$ cat config.mk
export PLATFORM = ihp-sg13g2
export DESIGN_NAME = nway_cache_wb_buffer
export DESIGN_NICKNAME = d
export VERILOG_FILES = /design/src/rtl/nway_cache_def_pkg.sv /design/src/rtl/nway_cache_wb_store.sv /design/src/rtl/nway_cache_wb_buffer.sv
export SDC_FILE = /design/constraint.sdc
export NUM_CORES = 1
export LEC_CHECK = 0
export ABC_AREA = 1
export BUFFER_PORTS_ARGS = -buffer_cell sg13g2_buf_2
export CAP_MARGIN = 20
export CORE_MARGIN = 22
export CORE_UTILIZATION = 41
export CTS_BUF_LIST = sg13g2_buf_8
export CTS_CLUSTER_SIZE = 4
export DETAILED_ROUTE_END_ITERATION = 10
export HOLD_SLACK_MARGIN = 0.02
export SLEW_MARGIN = 20
export SYNTH_ARGS = -nofsm -noshare
export SYNTH_HDL_FRONTEND = slang
export SYNTH_SLANG_ARGS = --single-unit
export TNS_END_PERCENT = 10
$ cat constraint.sdc
create_clock -name clk -period 2.5 [get_ports clk]
set_input_delay 0.125 -clock clk [delete_from_list [all_inputs] [get_ports clk]]
set_output_delay 0.125 -clock clk [all_outputs]
set_load 0.01 [all_outputs]
$ cat src/rtl/nway_cache_def_pkg.sv
// Shared definitions for the n-way cache memory side: write-back buffer
// geometry, buffer entry layout and buffer controller states.
package nway_cache_def;

   localparam int WB_DEPTH  = 4;
   localparam int WB_ADDR_W = 32;
   localparam int WB_DATA_W = 32;

   typedef struct packed {
      logic [WB_ADDR_W-1:0] addr;
      logic [WB_DATA_W-1:0] data;
   } wb_entry_type;

   typedef enum logic [1:0] {
      WB_IDLE,
      WB_WR_WAIT,
      WB_RD_WAIT
   } wb_state_type;

endpackage

$ cat src/rtl/nway_cache_wb_store.sv
// Write-back buffer storage: circular FIFO of address/data entries with
// in-place overwrite and a parallel newest-match lookup.
module nway_cache_wb_store
   import nway_cache_def::*;
#(
   parameter int DEPTH  = WB_DEPTH,
   parameter int ADDR_W = WB_ADDR_W,
   parameter int DATA_W = WB_DATA_W,
   localparam int PW    = $clog2(DEPTH),
   localparam int CW    = PW + 1
) (
   input  logic              clk,
   input  logic              rst,
   input  logic              push,
   input  logic              pop,
   input  logic              ow,
   input  logic [PW-1:0]     ow_idx,
   input  logic [ADDR_W-1:0] push_addr,
   input  logic [DATA_W-1:0] push_data,
   input  logic [ADDR_W-1:0] match_addr,
   input  logic              excl_head,
   output logic              hit,
   output logic [PW-1:0]     hit_idx,
   output logic [DATA_W-1:0] hit_data,
   output logic [ADDR_W-1:0] head_addr,
   output logic [DATA_W-1:0] head_data,
   output logic [CW-1:0]     count,
   output logic              full
);

   logic [ADDR_W-1:0] addr_q [DEPTH];
   logic [DATA_W-1:0] data_q [DEPTH];
   logic [PW-1:0]     head;
   logic [PW-1:0]     tail;

   always_ff @(posedge clk) begin
      if (rst) begin
         head  <= '0;
         tail  <= '0;
         count <= '0;
      end else begin
         if (push) begin
            addr_q[tail] <= push_addr;
            data_q[tail] <= push_data;
            tail         <= tail + 1'b1;
         end
         if (ow) begin
            data_q[ow_idx] <= push_data;
         end
         if (pop) begin
            head <= head + 1'b1;
         end
         case ({push, pop})
            2'b10:   count <= count + 1'b1;
            2'b01:   count <= count - 1'b1;
            default: count <= count;
         endcase
      end
   end

   // Walk from oldest to newest so the last hit, closest to the tail, wins.
   always_comb begin
      hit     = 1'b0;
      hit_idx = head;
      for (int k = 0; k < DEPTH; k++) begin
         if ((CW'(k) < count) && !(excl_head && (k == 0)) &&
             (addr_q[head + PW'(k)] == match_addr)) begin
            hit     = 1'b1;
            hit_idx = head + PW'(k);
         end
      end
   end

   assign hit_data  = data_q[hit_idx];
   assign head_addr = addr_q[head];
   assign head_data = data_q[head];
   assign full      = (count == CW'(DEPTH));

endmodule

$ cat src/rtl/nway_cache_wb_buffer.sv
// Write-back buffer and memory adapter for the n-way cache controller.
// Optional write coalescing is enabled by defining NWAY_WB_COALESCE_EN.
module nway_cache_wb_buffer
   import nway_cache_def::*;
#(
   parameter int DEPTH  = WB_DEPTH,
   parameter int ADDR_W = WB_ADDR_W,
   parameter int DATA_W = WB_DATA_W
) (
   input  logic              clk,
   input  logic              rst,
   input  logic              req_valid,
   input  logic              req_rw,
   input  logic [ADDR_W-1:0] req_addr,
   input  logic [DATA_W-1:0] req_data,
   output logic              req_ready,
   output logic [DATA_W-1:0] resp_data,
   output logic              resp_ready,
   output logic              mem_valid,
   output logic              mem_rw,
   output logic [ADDR_W-1:0] mem_addr,
   output logic [DATA_W-1:0] mem_wdata,
   input  logic              mem_ack,
   input  logic [DATA_W-1:0] mem_rdata
);

   localparam int PW = $clog2(DEPTH);
   localparam int CW = PW + 1;

   wb_state_type      state;
   logic              rd_pending;
   logic [ADDR_W-1:0] rd_addr;

   logic [CW-1:0]     count;
   logic              full;
   logic              hit;
   logic [PW-1:0]     hit_idx;
   logic [DATA_W-1:0] hit_data;
   logic [ADDR_W-1:0] head_addr;
   logic [DATA_W-1:0] head_data;

   logic accept;
   logic wr_acc;
   logic rd_hit;
   logic rd_miss;
   logic push;
   logic pop;
   logic ow;
   logic excl_head;

   assign req_ready = !rst && !full && !rd_pending;
   assign accept    = req_valid && req_ready;
   assign wr_acc    = accept && req_rw;
   assign rd_hit    = accept && !req_rw && hit;
   assign rd_miss   = accept && !req_rw && !hit;
   assign pop       = (state == WB_WR_WAIT) && mem_ack;

`ifdef NWAY_WB_COALESCE_EN
   // The head is off limits to writes once its drain is launched or in flight,
   // otherwise the new data would never reach memory.
   assign excl_head = req_rw &&
                      ((state == WB_WR_WAIT) || ((state == WB_IDLE) && (count != '0)));
   assign push      = wr_acc && !hit;
   assign ow        = wr_acc && hit;
`else
   assign excl_head = 1'b0;
   assign push      = wr_acc;
   assign ow        = 1'b0;
`endif

   nway_cache_wb_store #(
      .DEPTH  (DEPTH),
      .ADDR_W (ADDR_W),
      .DATA_W (DATA_W)
   ) u_store (
      .clk        (clk),
      .rst        (rst),
      .push       (push),
      .pop        (pop),
      .ow         (ow),
      .ow_idx     (hit_idx),
      .push_addr  (req_addr),
      .push_data  (req_data),
      .match_addr (req_addr),
      .excl_head  (excl_head),
      .hit        (hit),
      .hit_idx    (hit_idx),
      .hit_data   (hit_data),
      .head_addr  (head_addr),
      .head_data  (head_data),
      .count      (count),
      .full       (full)
   );

   // Reads take priority over draining; only one memory transaction at a time.
   always_ff @(posedge clk) begin
      if (rst) begin
         state      <= WB_IDLE;
         rd_pending <= 1'b0;
         rd_addr    <= '0;
         resp_ready <= 1'b0;
         resp_data  <= '0;
         mem_valid  <= 1'b0;
         mem_rw     <= 1'b0;
         mem_addr   <= '0;
         mem_wdata  <= '0;
      end else begin
         resp_ready <= 1'b0;
         if (rd_hit) begin
            resp_ready <= 1'b1;
            resp_data  <= hit_data;
         end
         if (rd_miss) begin
            rd_pending <= 1'b1;
            rd_addr    <= req_addr;
         end
         case (state)
            WB_IDLE: begin
               if (rd_pending || rd_miss) begin
                  state     <= WB_RD_WAIT;
                  mem_valid <= 1'b1;
                  mem_rw    <= 1'b0;
                  mem_addr  <= rd_pending ? rd_addr : req_addr;
               end else if (count != '0) begin
                  state     <= WB_WR_WAIT;
                  mem_valid <= 1'b1;
                  mem_rw    <= 1'b1;
                  mem_addr  <= head_addr;
                  mem_wdata <= head_data;
               end
            end
            WB_WR_WAIT: begin
               if (mem_ack) begin
                  mem_valid <= 1'b0;
                  state     <= WB_IDLE;
               end
            end
            WB_RD_WAIT: begin
               if (mem_ack) begin
                  mem_valid  <= 1'b0;
                  resp_ready <= 1'b1;
                  resp_data  <= mem_rdata;
                  rd_pending <= 1'b0;
                  state      <= WB_IDLE;
               end
            end
            default: state <= WB_IDLE;
         endcase
      end
   end

endmodule

==> key figures, run 1 <==
Die
  – Site row count: 93
  – Starting Density: 0.413
  – Core outline area: 0.124 mm2
  – Number of top-level design ports: 201
  – Floorplan die height: 398 um
  – Die width: 398 um
  – Total die area: 0.158 mm2
  – Number of well taps: 0

Clock network
  – CTS sink count: 399
  – CTS H-tree depth: 4
  – Clock network latency to the later pin of the worst-skew pair: 0.39 ns
  – Clock-pin slew of the registers on the worst-case setup and hold paths: 0.03 ns
  – Maximum root-to-sink buffer count: 3
  – Num CTS Buffers: 117
  – Root buffer selected by CTS: buf_8
  – TritonCTS clock tree: built

Placement
  – Number of port buffers: 200
  – Routability-driven placement congestion ratio: 0.602
  – Worst setup timing slack at the placement stage: -0.0977 ns
  – Total cell area at the placement stage: 0.0580 mm2
  – Half-perimeter wire length after detailed placement: 113000 um
  – Placed Cells: 4869

Pwr
  – Pwr dens: 373 mW/mm2
  – Peak supply drop: 18.9 mV
  – Leakage component of the power: 4140 nW
  – Total Power: 23.7 mW

Yosys
  – Compound-cell area share of the yosys netlist: 0.150
  – Number of warnings printed during yosys synthesis: 1
  – Combinational family with the most area after synthesis: simple AND/OR/NAND/NOR gates
  – Top-area cell type share of the netlist area: 0.381
  – Sequential area share after synthesis: 0.381
  – Share of synthesized area spent on multiplexers: 0.000353
  – Most frequent cell after synthesis: nand2_1
  – Simple-gate share of the synthesized area: 0.327
  – Primary FF master, synth: dfrbpq_1
  – Number of synthesized register bits: 399
  – Synth cell types: 36
  – Mapped Area: 0.0513 mm2
  – Most frequent cells after synthesis: nand2_1, o21ai_1, dfrbpq_1, nand3_1, a21oi_1
  – Avg Cell Area, Syn: 13.1 um2
  – Biggest area consumer among synthesized cells: dfrbpq_1
  – Parity-gate share of the synthesized area counting xor and xnor cells: 0.0141
  – Leading post-synthesis cells by cell area: dfrbpq_1, nand2_1, o21ai_1, nand3_1, a21oi_1
  – Post-Syn Instances: 3928

Global route
  – Global routing usage on Metal4: 0.00695
  – Global-route wire length before repair: 208000 um
  – Most used routing layer: Metal2
  – Initial antenna violation count: 0
  – Overall Global Routing Usage: 0.113
  – Number of global-route vias before repair: 28500
  – Maximum number of pins on one net before global-route repair: 17
  – Global Route Metal2 Usage: 0.262
  – Remaining global-route overflow: 0
  – Metal3 Usage GRT: 0.191

Route
  – Vias per inst: 5.79
  – Wire length per cell: 27.6 um
  – WL final: 141000 um
  – Total number of vias: 29600
  – First-pass detailed-route iteration total: 5
  – Number of design rule violations left after detail routing: 0
  – Number of design-rule violations left by the first detailed-router iteration: 2005
  – Antenna Nets Post-Route: 0

STA
  – Number of hold violations in the final report: 0
  – Worst setup skew after layout: 0.0258 ns
  – Setup tns final: -0.995 ns
  – Number of slew-limit violations in the final report: 0
  – Maximum clock frequency: 392 MHz
  – Worst slew pin tran: 0.409 ns
  – Worst Hold Slack: 0.0850 ns
  – Worst setup slack after layout: -0.0532 ns
  – Minimum period implied by the final worst setup slack: 2.55 ns
  – Relative slew slack: 0.837
  – Setup repair after global routing missed its margin: true
  – Finish-stage setup viols: 53
  – Ratio of final minimum period to clock period: 1.02
  – Max-fanout violation count: 1

Final layout
  – Relative area change from synthesis to final layout: 23.8%
  – Final standard cell utilization of the core: 0.511
  – Final net count: 5209
  – Final instance count without filler cells: 5119
  – Ratio of cells with drive above 1 in the final layout: 0.174
  – Antenna diode instance count: 0
  – Post-route cell area: 0.0635 mm2

Worst hold path
  – Cell depth of the worst min-delay path: 4
  – Min-Delay Path Class: input pin to register

Setup path
  – CP Capture Type: register
  – CP required: 2.77 ns
  – Cells on worst reg2reg path: 22
  – Critical Path Source Type: register
  – Critical path fanouts, max: 8
  – Critical path arrival: 2.82 ns
  – Class of the most critical setup path: register to register

Outcome
  – Failing checks: max-fanout violations, negative setup slack
  – Run status: finished with violations

Job
  – Max cap viols: 0
[flip-flops by register name, indices dropped and copies added, names as in the netlist, 3 cells and up, named ones only]
| name | flops |
|---|---|
| u_store.data_q | 128 |
| u_store.addr_q | 128 |
| resp_data | 32 |
| mem_addr | 32 |
| u_store.count | 3 |
| rd_addr | 32 |
| mem_wdata | 32 |
[routing by layer]
metal,up-vias,wire [um]
Metal1,15000,-
Metal2,13500,67300
Metal3,1048,64500
Metal4,33,9110
Metal5,-,228
[cell usage in the layout (no fill, tap or decap), drive strengths merged]
cell         Yosys  layout
xor2             1       1
dlygate4sd3      0      93
mux2             1       1
nor2           277     277
nor2b           59      59
a22oi           16      16
nor4             9       9
nand4           20      20
nand2         1177    1177
buf            295     994
nor3            66      66
inv            304     305
nand3          352     352
o21ai          468     468
a221oi           2       2
nand3b           2       2
a21oi          335     335
xnor2           49      49
a21o             2       2
and2             5       5
nand2b          88      88
tiehi            1     399
dfrbpq         399     399
[cell type report]
class / count / area [um2]
Multi-Input combinational cell: 2929 / 25600
Tie cell: 399 / 2900
Inverter: 304 / 1730
Sequential cell: 399 / 19600
Clock buffer: 129 / 3040
Fill cell: 7481 / 60800
Timing Repair Buffer: 958 / 10800
Clock inverter: 1 / 5.44
[worst max-delay path: stages (launching register included)]
cell	delay [ns]
dfrbpq_2	0.21
buf_16	0.09
xor2_1	0.16
buf_8	0.14
buf_1	0.09
nand2_1	0.07
nand2_2	0.04
xnor2_1	0.18
inv_1	0.09
nand3b_1	0.13
nor3_2	0.11
nand3_1	0.12
nor2b_2	0.13
nor2_2	0.07
nand3_1	0.07
buf_2	0.10
nand3_1	0.09
nand2_2	0.15
buf_2	0.13
buf_8	0.08
nand2b_1	0.08
nand2_2	0.05
nor2_2	0.03
[cell families (layout without fill, tap and decap cells)]
| family | after synthesis | count (layout) |
|---|---|---|
| AOI/OAI and AO/OA | 823 | 823 |
| xor gates and xnor gates | 50 | 50 |
| buffers and inverters | 599 | 1392 |
| DFF | 399 | 399 |
| muxes | 1 | 1 |
| other | 1 | 399 |
| and+or+nand+nor | 2055 | 2055 |
[path summary, 6_finish.rpt]
| path | startpoint | end | slack [ns] |
|---|---|---|---|
| setup / recovery | u_store.head[0] | mem_addr[9] | -0.05 |
| hold reg to reg | mem_wdata[24] | mem_wdata[24] | 0.28 |
| hold / removal | req_addr[15] | u_store.addr_q[3][15] | 0.09 |
| setup reg to reg | u_store.head[0] | mem_addr[9] | -0.05 |
[report_power, final]
part | switching [mW] | internal, mW
Sequential | 0.492 | 9.96
Clock | 2.15 | 3.76
Combinational | 4.19 | 3.15
Total | 6.83 | 16.9
[repair_timing]
| action | in CTS | in global routing |
|---|---|---|
| pin swaps | 15 | 48 |
| hold buffers | 91 | 2 |
| setup endpoints to repair | 107 | 133 |
| hold endpoints to repair | 207 | 2 |
| gates resized for setup | 26 | 124 |
| setup buffers | 8 | 19 |
Note: power is estimated with default switching activity, not from simulation.
==> run 2, diff against run 1 <==
--- a/config.mk
+++ b/config.mk
@@ -14,6 +14,7 @@
 export CTS_CLUSTER_SIZE = 4
 export DETAILED_ROUTE_END_ITERATION = 10
 export HOLD_SLACK_MARGIN = 0.02
+export SKIP_CTS_REPAIR_TIMING = 1
 export SLEW_MARGIN = 20
 export SYNTH_ARGS = -nofsm -noshare
 export SYNTH_HDL_FRONTEND = slang
==> constraint.sdc (replaced) <==
create_clock -name clk -period 3.14 [get_ports clk]
set_input_delay 0.157 -clock clk [delete_from_list [all_inputs] [get_ports clk]]
set_output_delay 0.157 -clock clk [all_outputs]
set_load 0.01 [all_outputs]
==> run 2 against run 1 <==
The flow finishes with violations (max-fanout violations). Cell area decreased by 5.6%. Core utilization fell by 2.9 points. Register-to-register slack improved by 0.25 ns. Clock power down 20%. Setup slack improved by 0.25 ns. Sequential share of layout area rose by 1.8 points. Global-route usage fell by 0.57 points. Count of clock-buffer cells in the layout did not move. Critical endpoint is now mem_addr[4]. Largest cell class unchanged. Largest power group unchanged.
==> key figures, run 2 (synthesis results as in run 1) <==
Pwr
  – Pwr dens: 302 mW/mm2 (-19%)
  – Peak supply drop: 19.5 mV (+2.9%)
  – Leakage component of the power: 4300 nW (+3.7%)

Route
  – Number of design rule violations left after detail routing: 0 (unchanged)
  – WL final: 136000 um (-3.5%)
  – Vias per inst: 5.87 (+1.5%)
  – Routed length on Metal4: 8320 um (-8.7%)
  – Wire length per cell: 27.7 um (+0.60%)
  – Routed length on Metal2: 64600 um (-4.0%)
  – Total number of vias: 28800 (-2.7%)
  – First-pass detailed-route iteration total: 5 (unchanged)
  – Number of design-rule violations left by the first detailed-router iteration: 2001 (-0.20%)
  – Antenna Nets Post-Route: 0 (unchanged)
  – Length of routed Metal3 wiring: 62800 um (-2.7%)

Placement
  – Number of port buffers: 200 (unchanged)
  – Routability-driven placement congestion ratio: 0.576 (-4.3%)
  – Placed Cells: 4682 (-3.8%)
  – Total cell area at the placement stage: 0.0554 mm2 (-4.5%)
  – Worst setup timing slack at the placement stage: 0.0541 ns (+0.152 ns)
  – Half-perimeter wire length after detailed placement: 110000 um (-3.1%)

Global route
  – Number of global-route vias before repair: 27000 (-5.4%)
  – Maximum number of pins on one net before global-route repair: 17 (unchanged)
  – Global-route wire length before repair: 197000 um (-5.3%)
  – Overall Global Routing Usage: 0.107 (-0.00572)
  – Remaining global-route overflow: 0 (unchanged)
  – Initial antenna violation count: 0 (unchanged)

STA
  – Relative slew slack: 0.782 (-0.0544)
  – Maximum clock frequency: 340 MHz (-13%)
  – Worst setup skew after layout: 0.0183 ns (-0.00753 ns)
  – Ratio of final minimum period to clock period: 0.937 (-0.0842)
  – Max-fanout violation count: 1 (unchanged)
  – Finish-stage setup viols: 0 (-100%)
  – Setup tns final: 0 ns (+0.995 ns)
  – Worst Hold Slack: 0.0826 ns (-0.00237 ns)
  – Number of slew-limit violations in the final report: 0 (unchanged)
  – Worst slew pin tran: 0.546 ns (+0.136 ns)
  – Minimum period implied by the final worst setup slack: 2.94 ns (+0.389 ns)
  – Setup repair after global routing missed its margin: false
  – Number of hold violations in the final report: 0 (unchanged)
  – Worst setup slack after layout: 0.198 ns (+0.251 ns)

Clock network
  – Clock-pin slew of the registers on the worst-case setup and hold paths: 0.03 ns (about the same)
  – Maximum root-to-sink buffer count: 3 (unchanged)
  – CTS H-tree depth: 4 (unchanged)
  – Num CTS Buffers: 117 (unchanged)
  – Clock network latency to the later pin of the worst-skew pair: 0.39 ns (about the same)
  – CTS sink count: 399 (unchanged)
  – Root buffer selected by CTS: buf_8
  – TritonCTS clock tree: built

Setup path
  – CP Capture Type: register
  – Critical path fanouts, max: 8 (unchanged)
  – Worst-case register-to-register setup slack: 0.20 ns (+0.25 ns)
  – Critical path arrival: 3.21 ns (+0.39 ns)
  – Critical Path Source Type: register
  – CP required: 3.41 ns (+0.64 ns)
  – Class of the most critical setup path: register to register
  – Critical Path End: mem_addr[4]
  – Terminus of the critical flop-to-flop path: mem_addr[4]
  – Cells on worst reg2reg path: 22 (unchanged)

Final layout
  – Post-route cell area: 0.0600 mm2 (-5.6%)
  – Commonest non-fill, non-tap cells in the layout: nand2_1, o21ai_1, tiehi
  – Registers with the most flip-flops: u_store.addr_q (128), u_store.data_q (128)
  – Fill count: 7672 (+2.6%)
  – Ratio of cells with drive above 1 in the final layout: 0.140 (-0.0347)
  – Antenna diode instance count: 0 (unchanged)
  – Most common cell after layout, fill and taps aside: nand2_1
  – Final instance count without filler cells: 4908 (-4.1%)
  – Final net count: 4998 (-4.1%)
  – Relative area change from synthesis to final layout: 16.9%

Die
  – Number of well taps: 0 (unchanged)
  – Number of top-level design ports: 201 (unchanged)
  – Total die area: 0.158 mm2 (unchanged)
  – Core outline area: 0.124 mm2 (unchanged)
  – Starting Density: 0.413 (unchanged)
  – Site row count: 93 (unchanged)
  – Floorplan die height: 398 um (unchanged)
  – Die width: 398 um (unchanged)

Job
  – Max cap viols: 0 (unchanged)

Worst hold path
  – Min-Delay Path Class: input pin to register
  – Cell depth of the worst min-delay path: 3 (-1)

Outcome
  – Failing checks: max-fanout violations
  – Run status: finished with violations
[run 2: cell types whose count changed in the layout (fill, tap and decap cells not counted), sizes merged]
cell         change
buf            -213
dlygate4sd3      +2
[run 2: critical path, cell delays in order (launching register included)]
cell	delay (ns)
dfrbpq_2	0.25
buf_8	0.12
buf_2	0.12
buf_1	0.18
a21oi_1	0.10
o21ai_1	0.07
a21oi_1	0.09
nor4_1	0.29
nand2_1	0.23
nor2_1	0.11
nand3_1	0.15
nor2_1	0.13
nor2_2	0.09
nand3_1	0.08
buf_4	0.15
nand3_1	0.09
nand2_2	0.08
buf_8	0.12
buf_16	0.08
buf_2	0.13
nand2b_1	0.07
nand2_1	0.05
nor2_2	0.03
[run 2: cell type report]
cell class | count | area, um2 | area share
Clock inverter | 1 | 5.44 | 0.0000907
Sequential cell | 399 | 19600 | 0.326
Inverter | 304 | 1710 | 0.0285
Clock buffer | 129 | 3040 | 0.0507
Multi-Input combinational cell | 2929 | 25300 | 0.421
Tie cell | 399 | 2900 | 0.0483
Timing Repair Buffer | 747 | 7540 | 0.126
[run 2: power breakdown]
group	total, mW	internal, mW	switching [mW]
registers	8.32	7.93	0.392
logic	5.13	2.01	3.11
clock network	4.70	2.99	1.70
total	18.1	12.9	5.21
[run 2: how the worst min path moves through the flow]
| stage | startpoint | end |
|---|---|---|
| after floorplan | u_store.addr_q[0][14] | u_store.addr_q[0][14] |
| after global placement | mem_wdata[7] | mem_wdata[7] |
| after detailed placement | mem_wdata[2] | mem_wdata[2] |
| after CTS | req_addr[22] | rd_addr[22] |
| after global routing | req_addr[16] | rd_addr[16] |
| final | req_addr[16] | rd_addr[16] |
[run 2: per-layer routing]
metal / vias to the layer above / GRT usage / share of wire
Metal4: 31 / 0.00299 / 0.061
Metal5: - / 0.000576 / 0.0030
Metal2: 13100 / 0.249 / 0.47
Metal1: 14600 / - / -
Metal3: 1066 / 0.183 / 0.46
[run 2: metrics by stage]
step,total power [mW],utilization
floorplan,12.0,-
global placement,13.3,0.445
detailed placement,13.3,0.445
CTS,18.0,0.470
global route,19.0,0.482
finish,18.1,0.482
==> run 3, diff against run 2 <==
--- a/config.mk
+++ b/config.mk
@@ -18,5 +18,6 @@
 export SLEW_MARGIN = 20
 export SYNTH_ARGS = -nofsm -noshare
 export SYNTH_HDL_FRONTEND = slang
+export SYNTH_HIERARCHICAL = 1
 export SYNTH_SLANG_ARGS = --single-unit
 export TNS_END_PERCENT = 10
==> run 3 against run 2 <==
The flow still finishes with violations (max-fanout violations). Register-to-register slack hardly changed. Non-clock buffer count fell by 57. Core utilization increased by 0.67 points. Power grew 8.1%. Via count down 6.5%. Setup slack improved by 0.0048 ns. Critical path depth increased by 1. Hold slack got worse by 0.017 ns. Cell area down 2.8%. Sequential power rose by 9.9%. Synthesized area shrank 3.9%. Cell count decreased by 6.7%. Critical path type unchanged. Critical endpoint is now resp_data[2].
==> key figures, run 3 <==
Setup path
  – CP Capture Type: register
  – CP required: 3.40 ns (about the same)
  – Class of the most critical setup path: register to register
  – Slowest cell on the critical path: dfrbpq_1
  – Worst-case register-to-register setup slack: 0.20 ns (about the same)
  – Critical path arrival: 3.20 ns (about the same)
  – Largest stage delay, worst path: 0.27 ns (-0.02 ns)
  – Critical path fanouts, max: 8 (unchanged)
  – Cells along the critical path: xnor2_1 -> buf_2 -> buf_1 -> buf_2 -> nand2_1 -> nand2_1 -> xnor2_1 -> nand2_2 -> nor2_2 -> nor2b_2 -> nand3_1 -> nand3_1 -> buf_8 -> buf_8 -> buf_2 -> buf_2 -> nand3_1 -> nand2_2 -> nand2_2 -> nand2_2 -> nor2b_1 -> a21oi_1 -> a21oi_1
  – Critical Path Source Type: register

STA
  – Minimum period implied by the final worst setup slack: 2.94 ns (-0.00484 ns)
  – Number of slew-limit violations in the final report: 0 (unchanged)
  – Ratio of final minimum period to clock period: 0.935 (-0.00154)
  – Max-fanout violation count: 1 (unchanged)
  – Finish-stage setup viols: 0 (unchanged)
  – Relative slew slack: 0.687 (-0.0955)
  – Worst setup skew after layout: 0.0344 ns (+0.0161 ns)
  – Maximum clock frequency: 340 MHz (+0.16%)
  – Worst slew pin tran: 0.785 ns (+0.240 ns)
  – Number of hold violations in the final report: 0 (unchanged)

Final layout
  – Relative area change from synthesis to final layout: 18.2%
  – Commonest non-fill, non-tap cells in the layout: nand2_1, tiehi, dfrbpq_1
  – Post-route cell area: 0.0583 mm2 (-2.8%)
  – Antenna diode instance count: 0 (unchanged)
  – Registers with the most flip-flops: u_store/addr_q (128), u_store/data_q (128)
  – Final net count: 4671 (-6.5%)
  – Ratio of cells with drive above 1 in the final layout: 0.141 (+0.00125)
  – Most common cell after layout, fill and taps aside: nand2_1

Placement
  – Routability-driven placement congestion ratio: 0.621 (+7.8%)
  – Number of port buffers: 200 (unchanged)
  – Half-perimeter wire length after detailed placement: 104000 um (-5.0%)
  – Total cell area at the placement stage: 0.0538 mm2 (-2.8%)

Global route
  – Overall Global Routing Usage: 0.107 (-0.000474)
  – Maximum number of pins on one net before global-route repair: 17 (unchanged)
  – Initial antenna violation count: 0 (unchanged)
  – Global-route wire length before repair: 189000 um (-4.0%)
  – Number of global-route vias before repair: 25700 (-4.9%)
  – Remaining global-route overflow: 0 (unchanged)

Worst hold path
  – Min-Delay Path Class: input pin to register

Outcome
  – Run status: finished with violations
  – Failing checks: max-fanout violations

Yosys
  – Synth cell types: 34 (-5.6%)
  – Sequential area share after synthesis: 0.396 (+0.0156)
  – Avg Cell Area, Syn: 13.6 um2 (+4.0%)
  – Most frequent cell after synthesis: nand2_1
  – Leading post-synthesis cells by cell area: dfrbpq_1, nand2_1, o21ai_1, mux2_1, a21oi_1
  – Top-area cell type share of the netlist area: 0.396 (+0.0156)
  – Mapped Area: 0.0493 mm2 (-3.9%)
  – Primary FF master, synth: dfrbpq_1
  – Most frequent cells after synthesis: nand2_1, dfrbpq_1, o21ai_1, a21oi_1, inv_1
  – Post-Syn Instances: 3629 (-7.6%)
  – Biggest area consumer among synthesized cells: dfrbpq_1
  – Number of warnings printed during yosys synthesis: 4 (+3)
  – Number of synthesized register bits: 399 (unchanged)

Die
  – Core outline area: 0.119 mm2 (-4.1%)
  – Total die area: 0.153 mm2 (-3.5%)
  – Starting Density: 0.414 (+0.000900)
  – Die width: 391 um (-1.8%)
  – Floorplan die height: 391 um (-1.8%)
  – Site row count: 91 (-2.2%)
  – Number of well taps: 0 (unchanged)
  – Number of top-level design ports: 201 (unchanged)

Pwr
  – Reg power frac: 0.466 (+0.007)
  – Total Power: 19.6 mW (+8.1%)
  – Switching Power: 5.80 mW (+11%)
  – Leakage component of the power: 4080 nW (-4.9%)
  – Peak supply drop: 14.9 mV (-23%)
  – Cell internal power dissipation: 13.8 mW (+6.7%)
  – Logic gate share of total power: 0.296 (+0.013)
  – Pwr dens: 336 mW/mm2 (+11%)
  – Clock network fraction of design power: 0.238 (-0.021)
  – Sw Ratio: 0.296 (+0.00894)

Route
  – Number of design-rule violations left by the first detailed-router iteration: 1926 (-3.7%)
  – Number of design rule violations left after detail routing: 0 (unchanged)
  – Vias per inst: 5.88 (+0.14%)
  – Total number of vias: 26900 (-6.5%)
  – WL final: 129000 um (-5.5%)
  – First-pass detailed-route iteration total: 6 (+1)
  – Wire length per cell: 28.1 um (+1.3%)
  – Antenna Nets Post-Route: 0 (unchanged)

Clock network
  – CTS sink count: 399 (unchanged)
  – Root buffer selected by CTS: buf_8
  – Clock-pin slew of the registers on the worst-case setup and hold paths: 0.03 ns (about the same)
  – Clock network latency to the later pin of the worst-skew pair: 0.41 ns (+0.02 ns)
  – TritonCTS clock tree: built
  – Maximum root-to-sink buffer count: 3 (unchanged)
  – Num CTS Buffers: 117 (unchanged)
  – CTS H-tree depth: 4 (unchanged)

Job
  – Max cap viols: 0 (unchanged)
-- run 3: logic make-up after synthesis --
kind of cell	synth area share
and+or+nand+nor	0.292
DFF	0.396
buffers and inverters	0.107
other	0.000441
xor gates and xnor gates	0.0129
muxes	0.0589
AOI/OAI and AO/OA	0.133
-- run 3: metal layers --
metal / routed length (um) / vias to the layer above / global-route usage
Metal1: - / 13600 / -
Metal2: 63000 / 12300 / 0.257
Metal3: 56900 / 1065 / 0.175
Metal4: 7900 / 65 / 0.00362
Metal5: 873 / - / 0.000819
-- run 3: power by group through the flow --
stage	combinational [mW]	sequential (mW)	clock [mW]
floorplan	4.03	9.03	0
global placement	5.58	9.18	0
detailed placement	5.63	9.19	0
CTS	5.66	9.14	4.68
global route	6.40	9.25	4.92
finish	5.81	9.14	4.66
-- run 3: worst max-delay path: cells and delay by family, from the launching register on --
family	cells	cell delay (ns)
XOR/XNOR	2	0.36
AND/OR/NAND/NOR	12	1.12
buffers and inverters	7	0.93
flip-flops	1	0.27
AO/OA/AOI/OAI	2	0.15
-- run 3: final cells by class --
| type | count | area, um2 |
|---|---|---|
| clock inverters | 1 | 5.44 |
| repair buffers | 690 | 6720 |
| tie cells | 402 | 2920 |
| flip-flops and latches | 399 | 19600 |
| inverters | 286 | 1570 |
| multi-input cells | 2674 | 24500 |
| fillers | 7217 | 60900 |
| clock buffers | 129 | 3040 |
-- run 3: stage by stage --
stage | hold WS (ns) | util | std cells | worst slack (ns) | setup TNS [ns]
finish | 0.0661 | 0.489 | 4581 | 0.203 | 0
global route | 0.0201 | 0.489 | 4581 | -0.0128 | -0.0250
CTS | -0.0818 | 0.477 | 4495 | 0.0520 | 0
detailed placement | 0.282 | 0.452 | 4365 | 0.0964 | 0
global placement | 0.279 | 0.452 | 4364 | 0.122 | 0
floorplan | 0.267 | - | 4028 | 1.00 | 0
-- run 3: final timing paths --
check                        startpoint                     to  cells after the start
hold / removal             req_addr[11]  u_store/addr_q[2][11]                      3
setup reg to reg        u_store/head[1]           resp_data[2]                     23
setup / recovery        u_store/head[1]           resp_data[2]                     23
hold reg to reg   u_store/addr_q[3][22]  u_store/addr_q[3][22]                      2
